==> src/rtl/pwm_duty_sequencer.sv <==
`timescale 1ns/1ps
// -----------------------------------------------------------------------------
// pwm_duty_sequencer
//
// Purpose:
//   Owns one PWM channel. A free-running period counter is compared with a
//   threshold derived from the duty code currently in effect, and the result
//   drives a registered PWM pin. Duty change requests arrive over a
//   valid/ready handshake. Each request is applied either as a single jump or
//   as a +/-1 code-per-step ramp. Duty changes only ever land in the wrap
//   cycle, so every period on the pin is whole (no runt or stretched pulses).
//
// Parameters:
//   CBITS         period counter width, period = 2**CBITS clocks
//   DBITS         duty code width (CBITS >= DBITS+3)
//   STEP_PERIODS  PWM periods per ramp step (>= 1)
//
// Ports:
//   clk           clock, all state on rising edge
//   rst_n         asynchronous active-low reset
//   req_valid     duty request valid
//   req_ready     high while idle; transfer = req_valid & req_ready
//   req_duty      target duty code (sampled on transfer only)
//   req_ramp      1 = ramp to target, 0 = jump at next period boundary
//   pwm_out       registered PWM output
//   cur_duty      duty code currently in effect
//   busy          a request is in progress
//   period_start  registered one-cycle pulse, high while the counter is 0
// -----------------------------------------------------------------------------
module pwm_duty_sequencer #(
  parameter int CBITS        = 15,
  parameter int DBITS        = 4,
  parameter int STEP_PERIODS = 1
) (
  input  logic             clk,
  input  logic             rst_n,
  input  logic             req_valid,
  output logic             req_ready,
  input  logic [DBITS-1:0] req_duty,
  input  logic             req_ramp,
  output logic             pwm_out,
  output logic [DBITS-1:0] cur_duty,
  output logic             busy,
  output logic             period_start
);

  // A single-period ramp still needs a one-bit step counter so the
  // comparison logic below stays uniform.
  localparam int SBITS = (STEP_PERIODS > 1) ? $clog2(STEP_PERIODS) : 1;
  localparam logic [SBITS-1:0] STEP_LAST = SBITS'(STEP_PERIODS - 1);
  localparam logic [DBITS-1:0] DUTY_MAX  = '1;
  localparam logic [DBITS-1:0] DUTY_MIN  = '0;

  typedef enum logic [1:0] {
    IDLE,
    JUMP,
    RAMP
  } state_t;

  state_t             r_state;
  state_t             w_stateNext;
  logic [CBITS-1:0]   r_cnt;
  logic               r_pwm;
  logic               r_periodStart;
  logic [DBITS-1:0]   r_curDuty;
  logic [DBITS-1:0]   w_curDutyNext;
  logic [DBITS-1:0]   r_target;
  logic [DBITS-1:0]   w_targetNext;
  logic [SBITS-1:0]   r_stepCnt;
  logic [SBITS-1:0]   w_stepCntNext;
  logic               w_wrap;
  logic               w_transfer;
  logic [CBITS-1:0]   w_thr;
  logic [DBITS-1:0]   w_stepDuty;

  assign w_wrap     = (r_cnt == {CBITS{1'b1}});
  assign req_ready  = (r_state == IDLE);
  assign busy       = ~req_ready;
  assign w_transfer = req_valid & req_ready;

  // Threshold = (2*code + 1) * 2**(CBITS-DBITS-2): code 0 still gives a
  // short pulse and the top code stays below half of the period.
  assign w_thr = {1'b0, r_curDuty, 1'b1, {(CBITS-DBITS-2){1'b0}}};

  // One ramp step toward the target; never moves past it and never wraps
  // the code at either end.
  always_comb begin
    w_stepDuty = r_curDuty;
    if ((r_target > r_curDuty) && (r_curDuty != DUTY_MAX)) begin
      w_stepDuty = r_curDuty + 1'b1;
    end else if ((r_target < r_curDuty) && (r_curDuty != DUTY_MIN)) begin
      w_stepDuty = r_curDuty - 1'b1;
    end
  end

  // FSM next-state and datapath next values. The duty code only changes in
  // the wrap cycle, so the new threshold governs from cnt == 0. A transfer
  // that coincides with a wrap is seen while still in IDLE, so its first
  // application is naturally deferred to the following wrap.
  always_comb begin
    w_stateNext   = r_state;
    w_curDutyNext = r_curDuty;
    w_targetNext  = r_target;
    w_stepCntNext = r_stepCnt;
    case (r_state)
      IDLE: begin
        if (w_transfer) begin
          w_targetNext = req_duty;
          if (req_duty == r_curDuty) begin
            w_stateNext = IDLE;
          end else if (!req_ramp) begin
            w_stateNext = JUMP;
          end else begin
            w_stateNext   = RAMP;
            w_stepCntNext = '0;
          end
        end
      end
      JUMP: begin
        if (w_wrap) begin
          w_curDutyNext = r_target;
          w_stateNext   = IDLE;
        end
      end
      RAMP: begin
        if (w_wrap) begin
          if (r_stepCnt != STEP_LAST) begin
            w_stepCntNext = r_stepCnt + 1'b1;
          end else begin
            w_stepCntNext = '0;
            w_curDutyNext = w_stepDuty;
            if (w_stepDuty == r_target) begin
              w_stateNext = IDLE;
            end
          end
        end
      end
      default: begin
        w_stateNext = IDLE;
      end
    endcase
  end

  // State register.
  always_ff @(posedge clk or negedge rst_n) begin
    if (!rst_n) begin
      r_state <= IDLE;
    end else begin
      r_state <= w_stateNext;
    end
  end

  // Counter, duty datapath and registered pin outputs. period_start is
  // registered from the wrap condition so that it is high while cnt == 0.
  always_ff @(posedge clk or negedge rst_n) begin
    if (!rst_n) begin
      r_cnt         <= '0;
      r_pwm         <= 1'b0;
      r_periodStart <= 1'b0;
      r_curDuty     <= '0;
      r_target      <= '0;
      r_stepCnt     <= '0;
    end else begin
      r_cnt         <= r_cnt + 1'b1;
      r_pwm         <= (r_cnt < w_thr);
      r_periodStart <= w_wrap;
      r_curDuty     <= w_curDutyNext;
      r_target      <= w_targetNext;
      r_stepCnt     <= w_stepCntNext;
    end
  end

  assign pwm_out      = r_pwm;
  assign cur_duty     = r_curDuty;
  assign period_start = r_periodStart;

endmodule

==> config.mk <==
export PLATFORM = ihp-sg13g2
export DESIGN_NAME = pwm_duty_sequencer
export DESIGN_NICKNAME = d
export VERILOG_FILES = /design/src/rtl/pwm_duty_sequencer.sv
export SDC_FILE = /design/constraint.sdc
export NUM_CORES = 1
export LEC_CHECK = 0
export BUFFER_PORTS_ARGS = -buffer_cell sg13g2_buf_4
export CORE_UTILIZATION = 35
export DETAILED_ROUTE_END_ITERATION = 12
export GPL_TIMING_DRIVEN = 1
export PLACE_DENSITY = 0.55
export RECOVER_POWER = 100
export SETUP_SLACK_MARGIN = 0.2
export SLEW_MARGIN = 20
export SYNTH_ARGS = -nofsm -noshare
export SYNTH_HDL_FRONTEND = slang
export SYNTH_SLANG_ARGS = --single-unit
==> constraint.sdc <==
create_clock -name clk -period 2.9 [get_ports clk]
set_clock_uncertainty 0.1 [all_clocks]
set_input_delay 0.29 -clock clk [delete_from_list [all_inputs] [get_ports clk]]
set_output_delay 0.29 -clock clk [all_outputs]
set_load 0.03 [all_outputs]
==> results of run 1 <==
[synth_stat cells (2+ instances only)]
cell type and instances:
xor2_1 4, nor2b_2 2, nor2b_1 3, buf_4 7
inv_1 12, and3_1 2, nor4_1 3, nand2_1 18
nand3_1 13, nand2b_1 7, mux2_1 7, buf_8 2
nand4_1 9, o21ai_1 21, nor2_1 17, dfrbpq_1 27
or2_1 2, nor3_1 2, a221oi_1 5, and2_1 5
a21oi_1 12, a22oi_1 7, xnor2_1 19
[per-layer routing]
layer	part of all wire, %	wire length (um)	vias to the layer above	track usage, %
Metal1	-	-	816	-
Metal2	51	2976	720	12.24
Metal3	47	2747	29	8.014
Metal4	2.0	116	2	0
Metal5	0.068	4	-	0
[power groups by stage]
stage	clock network, mW	registers (mW)	logic, mW
2_1_floorplan	0	0.571	0.265
3_3_place_gp	0	0.588	0.327
3_5_place_dp	0	0.588	0.321
4_1_cts	0.156	0.581	0.322
5_1_grt	0.171	0.587	0.349
6_report	0.151	0.581	0.314
[state kept, by name (all words and copies together), names as in the netlist]
register      flops
pwm_out           1
r_target          4
r_cnt            15
period_start      1
r_state           2
cur_duty          4
[metrics by stage]
step | power, mW | cells
floorplan | 0.8355 | 215
global placement | 0.9153 | 233
detailed placement | 0.9089 | 233
CTS | 1.059 | 239
global route | 1.107 | 239
finish | 1.046 | 239
[cells in the final DEF (no fill, tap or decap), drive strengths merged]
cell    Yosys  routed
or4         1       1
nand2      18      18
and2        6       6
a21o        1       1
mux2        7       7
inv        12      13
or2         2       2
o21ai      21      21
buf        11      34
xor2        4       4
xnor2      19      19
nand3b      1       1
a221oi      5       5
nor4        3       3
nor3        3       3
nand3      13      13
dfrbpq     27      27
nand4       9       9
nor2b       5       5
and3        2       2
nor2       17      17
a22oi       7       7
nand2b      8       8
a21oi      13      13
[layout make-up]
type / count / area [um^2]
inverter: 12 / 65.32
timing repair buffer: 29 / 254.0
multi-input combinational: 165 / 1722
sequential: 27 / 1323
clock buffer: 5 / 72.58
fill: 605 / 5721
clock inverter: 1 / 5.443
[cells by family after synthesis]
kind of cell              synth area share, %
AOI/OAI and AO/OA                       14.30
xor gates and xnor gates                10.05
buffers and inverters                   8.084
DFF                                     39.82
muxes                                   3.823
and+or+nand+nor                         23.92
[final timing paths]
check / start / end / slack, ns / cells past startpoint
hold / removal: req_duty[1] / r_target[1] / 0.18 / 2
setup reg to reg: cur_duty[2] / r_state[1] / 1.31 / 7
min in group asynchronous: rst_n / r_cnt[1] / 0.26 / 1
setup / recovery: cur_duty[2] / r_state[1] / 1.31 / 7
hold reg to reg: r_cnt[14] / pwm_out / 0.19 / 1
max in group asynchronous: rst_n / r_cnt[13] / 1.88 / 3
==> run_results.csv, run 1 <==
group,metric,value,unit
status,status,"finished clean",
timing,fin_tns_setup,0,ns
timing,fin_crit,1.587,ns
floorplan,core,9163,um^2
clocking,cts_buffers,5,
floorplan,tapCellCount,0,
grt,grt_max_degree,9,
logic_synthesis,yosysWarnings,1,
place,io_buffers,15,
logic_synthesis,synth.top_cell.area_share,39.82,%
floorplan,dieWidth,132.4,um
power_and_ir_drop,combPwrFrac,30.0,%
floorplan,ios,16,
clocking,cts_resized,0,
clocking,h-tree-depth,2,
floorplan,start_util,36.26,%
setup_path,crit_path_start_kind,"flop",
logic_synthesis,synth_ff_type,"dfrbpq_1",
logic_synthesis,synth_area_leader_cell,"dfrbpq_1",
logic_synthesis,synth.top_cells.by_area,"dfrbpq_1 40%, xnor2_1 8.3%, o21ai_1 5.7%",
grt,antenna_found_initial,0,
power_and_ir_drop,p_leak,365.8,nW
drt,routed_wl,5.844,mm
timing,finalCritPeriodShare,54.73,%
logic_synthesis,ys_seq_elements,27,
power_and_ir_drop,internal-power,0.7361,mW
clocking,clk_path_buf_depth,2,
setup_path,cpMaxStageDelayCell,"dfrbpq_1",
final_layout,finalNetCount,248,
logic_synthesis,syn-num-nets,223,
power_and_ir_drop,switching_share,29.59,%
clocking,cts_hold_repair.buffers,0,
drt,wl_per_cell,24.45,um
timing,rsz0062_at_grt,"no",
clocking,tritoncts,"built",
clocking,clk_latency,0.20,ns
setup_path,path_cells,"buf_1 -> nor2b_1 -> nand2_1 -> a221oi_1 -> or4_1 -> a221oi_1 -> a221oi_1",
drt,dr.pass1.iters,4,
timing,hold_viol,0,
logic_synthesis,synthesis.area,3322,um^2
timing,tightest_slew,0.2838,ns
grt,track_usage,4.937,%
setup_path,crit_required,2.87,ns
setup_path,arrival,1.55,ns
timing,worst_hold_slack,0.1755,ns
final_layout,final_util,37.56,%
setup_path,path_buf_inv,1,
setup_path,cpPeakStageDelay,0.26,ns
timing,max_freq,630.1,MHz
grt,grt_pass1_vias,1648,
timing,slew_headroom,88.68,%
setup_path,crit_path_frequent_cell,"a221oi_1",
timing,drv_slew,0,
floorplan,die_area,17540,um^2
power_and_ir_drop,peakVddDrop,2.020,mV
logic_synthesis,yosysUniqueCellTypes,32,
setup_path,critPathTopFamily,"simple AND/OR/NAND/NOR gates",
final_layout,drive_gt1_share,6.276,%
floorplan,die_h,132.4,um
place,place.gp.congestion,0.4514,
logic_synthesis,syn_inst,215,
clocking,cts.sinks,27,
place,post-dp-hpwl,4.508,mm
setup_path,crit_fanout,8,
drt,viasPerCell,6.556,
final_layout,syn2layout_area_growth,3.605,%
power_and_ir_drop,clock_power_share,14.5,%
min_path,min_path_type,"primary input to flop",
clocking,cts_setup_buffers,0,
place,dpl_worst_slack,1.338,ns
power_and_ir_drop,seq_power_share,55.5,%
clocking,cts_root_buffer,"buf_4",
drt,ant_nets,0,
timing,setup_ws,1.313,ns
drt,vias,1567,
logic_synthesis,seq_area_frac_synth,39.82,%
power_and_ir_drop,p_switching,0.3095,mW
setup_path,cp-end-kind,"flop",
floorplan,placementRows,25,
job,maxCapViolations,0,
timing,drv_fanout,0,
logic_synthesis,avgSynthCellArea,15.45,um^2
timing,setup_viol,0,
grt,grt_pass1_wl,9.936,mm
clocking,clk_pin_slew,0.06,ns
drt,drc,0,
setup_path,critPathKind,"flop to flop",
grt,grt-ovfl-total,0,
final_layout,final_area,3442,um^2
power_and_ir_drop,p_per_area,303.9,nW/um^2
final_layout,diodes,0,
place,dpl-instance-area,3438,um^2
drt,first_iter_violations,55,
(Power assumes the default switching activity.)
==> inputs of run 2 (changes only) <==
--- a/config.mk
+++ b/config.mk
@@ -9,7 +9,7 @@
 export CORE_UTILIZATION = 35
 export DETAILED_ROUTE_END_ITERATION = 12
 export GPL_TIMING_DRIVEN = 1
-export PLACE_DENSITY = 0.55
+export PLACE_DENSITY = 0.57
 export RECOVER_POWER = 100
 export SETUP_SLACK_MARGIN = 0.2
 export SLEW_MARGIN = 20
==> constraint.sdc (replaced) <==
create_clock -name clk -period 1.3 [get_ports clk]
set_clock_uncertainty 0.1 [all_clocks]
set_input_delay 0.13 -clock clk [delete_from_list [all_inputs] [get_ports clk]]
set_output_delay 0.13 -clock clk [all_outputs]
set_load 0.03 [all_outputs]
==> run 2 against run 1 <==
Effect of this change:
- the run now ends with negative setup slack unresolved
- wire length grew 17%
- register-to-register slack lost 1.3 ns
- non-clock buffer count grew 67
- clock power grew 130%
- hold slack lost 0.17 ns
- sequential power grew 120%
- first-iteration DRC count grew to 2.7 times the previous value
- global-route usage grew 0.67 points
- largest cell class unchanged
==> run_results.csv, run 2 (synthesis gave the netlist of run 1 again) <==
group,metric,value,unit
setup_path,reg2reg_depth,7,
grt,track_usage,5.603,%
final_layout,layout_commonest_cell,"buf_1",
floorplan,start_util,36.26,%
setup_path,arrival,1.29,ns
clocking,clk_latency,0.20,ns
drt,ant_nets,0,
timing,setup_ws,-0.01235,ns
setup_path,crit_path_start_kind,"flop",
clocking,h-tree-depth,2,
drt,routed_wl,6.846,mm
drt,viasPerCell,6.117,
power_and_ir_drop,switching_share,30.15,%
final_layout,final_cell_mix,"79 x buf_1, 21 x o21ai_1, 19 x xnor2_1, 17 x dfrbpq_1, 16 x buf_4",
power_and_ir_drop,combPwrFrac,37.0,%
final_layout,largest_reg_flops,15,
min_path,holdPathEnd,"r_state[1]",
drt,drt-metal2-wl,3.670,mm
timing,drv_fanout,0,
min_path,min_from,"req_ramp",
setup_path,timing.rr.start,"r_target[3]",
timing,hold_viol,0,
job,maxCapViolations,0,
setup_path,cpMaxStageDelayCell,"or4_1",
clocking,tritoncts,"built",
setup_path,crit_required,1.28,ns
power_and_ir_drop,clock_power_share,13.3,%
setup_path,startpoint,"r_target[3]",
timing,tightest_slew,0.2274,ns
setup_path,reg2reg_to,"r_state[1]",
timing,finalCritPeriodShare,100.9,%
setup_path,crit_fanout,6,
timing,fin_crit,1.312,ns
floorplan,die_area,17540,um^2
clocking,clk_path_buf_depth,2,
floorplan,placementRows,25,
floorplan,core,9163,um^2
setup_path,cp-end-kind,"flop",
timing,rsz0062_at_grt,"yes",
setup_path,cpPeakStageDelay,0.23,ns
floorplan,die_h,132.4,um
floorplan,ios,16,
timing,worst_hold_slack,0.009227,ns
clocking,cts.sinks,27,
grt,grt_pass1_wl,11.24,mm
drt,route.metal4.wl,314,um
drt,vias,1884,
grt,grt-ovfl-total,0,
power_and_ir_drop,p_switching,0.7897,mW
power_and_ir_drop,p_per_area,633.5,nW/um^2
final_layout,drive_gt1_share,17.86,%
timing,slew_headroom,90.93,%
timing,max_freq,762.0,MHz
power_and_ir_drop,seq_power_share,49.7,%
place,io_buffers,15,
final_layout,syn2layout_area_growth,24.47,%
final_layout,diodes,0,
setup_path,critPathKind,"flop to flop",
setup_path,r2r_setup_slack,-0.01,ns
grt,grt_max_degree,9,
setup_path,path_cells,"buf_1 -> nand2b_2 -> nand3_1 -> a21oi_1 -> or4_1 -> a221oi_1 -> a221oi_1",
final_layout,finalNetCount,315,
clocking,clk_pin_slew,0.05,ns
setup_path,crit_path_frequent_cell,"a221oi_1",
place,place.gp.congestion,0.4355,
power_and_ir_drop,internal-power,1.830,mW
grt,grt_pass1_vias,1862,
power_and_ir_drop,p_leak,332.3,nW
grt,antenna_found_initial,0,
drt,first_iter_violations,148,
drt,dr.pass1.iters,4,
place,post-dp-hpwl,4.927,mm
power_and_ir_drop,peakVddDrop,5.052,mV
timing,drv_slew,0,
drt,dr_wl_metal3,2.850,mm
drt,drc,0,
floorplan,dieWidth,132.4,um
clocking,cts_root_buffer,"buf_4",
status,failed_checks,"negative setup slack",
drt,wl_per_cell,22.23,um
min_path,min_path_type,"primary input to flop",
floorplan,tapCellCount,0,
clocking,cts_buffers,5,
timing,fin_tns_setup,-0.01235,ns
final_layout,regMostFlops,"r_cnt",
min_path,hold_depth,3,
timing,setup_viol,1,
status,status,"complete, but fails checks",
clocking,cts_hold_repair.buffers,0,
## run 2: cell count changes in the layout (fill, tap and decap cells not counted), moves of 3 or more
cell      delta
buf_1       +56
buf_2        +5
buf_4        +5
buf_8        +3
dfrbpq_1    -10
dfrbpq_2    +10
nand2_1      -5
nand2_2      +5
## run 2: worst max path at each step
stage	cells past startpoint	end	slack, ns
after floorplan	7	r_state[1]	0.05
after global placement	6	r_state[1]	0.02
after detailed placement	6	r_state[1]	0.004
after CTS	6	r_state[1]	0.07
after global routing	6	r_state[1]	-0.13
final	7	r_state[1]	-0.01
## run 2: final cells by class
class                           count  area (um^2)
Timing Repair Buffer               96        834.6
Multi-Input combinational cell    165         1798
Clock inverter                      1        5.443
Inverter                           12        68.95
Sequential cell                    27         1341
Fill cell                         576         5028
Clock buffer                        7        87.09
## run 2: power groups by stage
| stage | registers (mW) | logic [mW] | clock network (mW) |
|---|---|---|---|
| 6_report | 1.30 | 0.969 | 0.348 |
| 4_1_cts | 1.30 | 0.918 | 0.356 |
| 3_3_place_gp | 1.31 | 0.799 | 0 |
| 5_1_grt | 1.31 | 1.07 | 0.386 |
| 3_5_place_dp | 1.31 | 0.787 | 0 |
| 2_1_floorplan | 1.27 | 0.595 | 0 |
## run 2: critical path, delay by kind of cell (launching register included)
| kind | cells | cell delay (ns) |
|---|---|---|
| and+or+nand+nor | 3 | 0.46 |
| AOI/OAI and AO/OA | 3 | 0.32 |
| DFF | 1 | 0.21 |
| buffers and inverters | 1 | 0.09 |
## run 2: per-layer routing
metal	GRT usage (%)	up-vias	share of wire, %
Metal5	0	-	0.15
Metal4	0	4	4.6
Metal3	8.034	71	42
Metal2	15.31	854	54
Metal1	-	955	-
## run 2: metrics by stage
| stage | worst slack [ns] | utilization [%] | cell area, um^2 | power, mW | instances |
|---|---|---|---|---|---|
| after floorplan | 0.05246 | - | 3346 | 1.869 | 215 |
| after global placement | 0.01540 | 40.02 | 3667 | 2.104 | 259 |
| after detailed placement | 0.004078 | 40.02 | 3667 | 2.097 | 259 |
| after CTS | 0.06817 | 44.71 | 4097 | 2.574 | 300 |
| after global routing | -0.1262 | 45.13 | 4135 | 2.761 | 308 |
| final | -0.01235 | 45.13 | 4135 | 2.620 | 308 |
## run 2: timing repair
action / CTS / global route
setup buffers: 33 / 8
pin swaps: 20 / 15
resized for setup: 23 / 11
setup endpoints to repair: 12 / 17
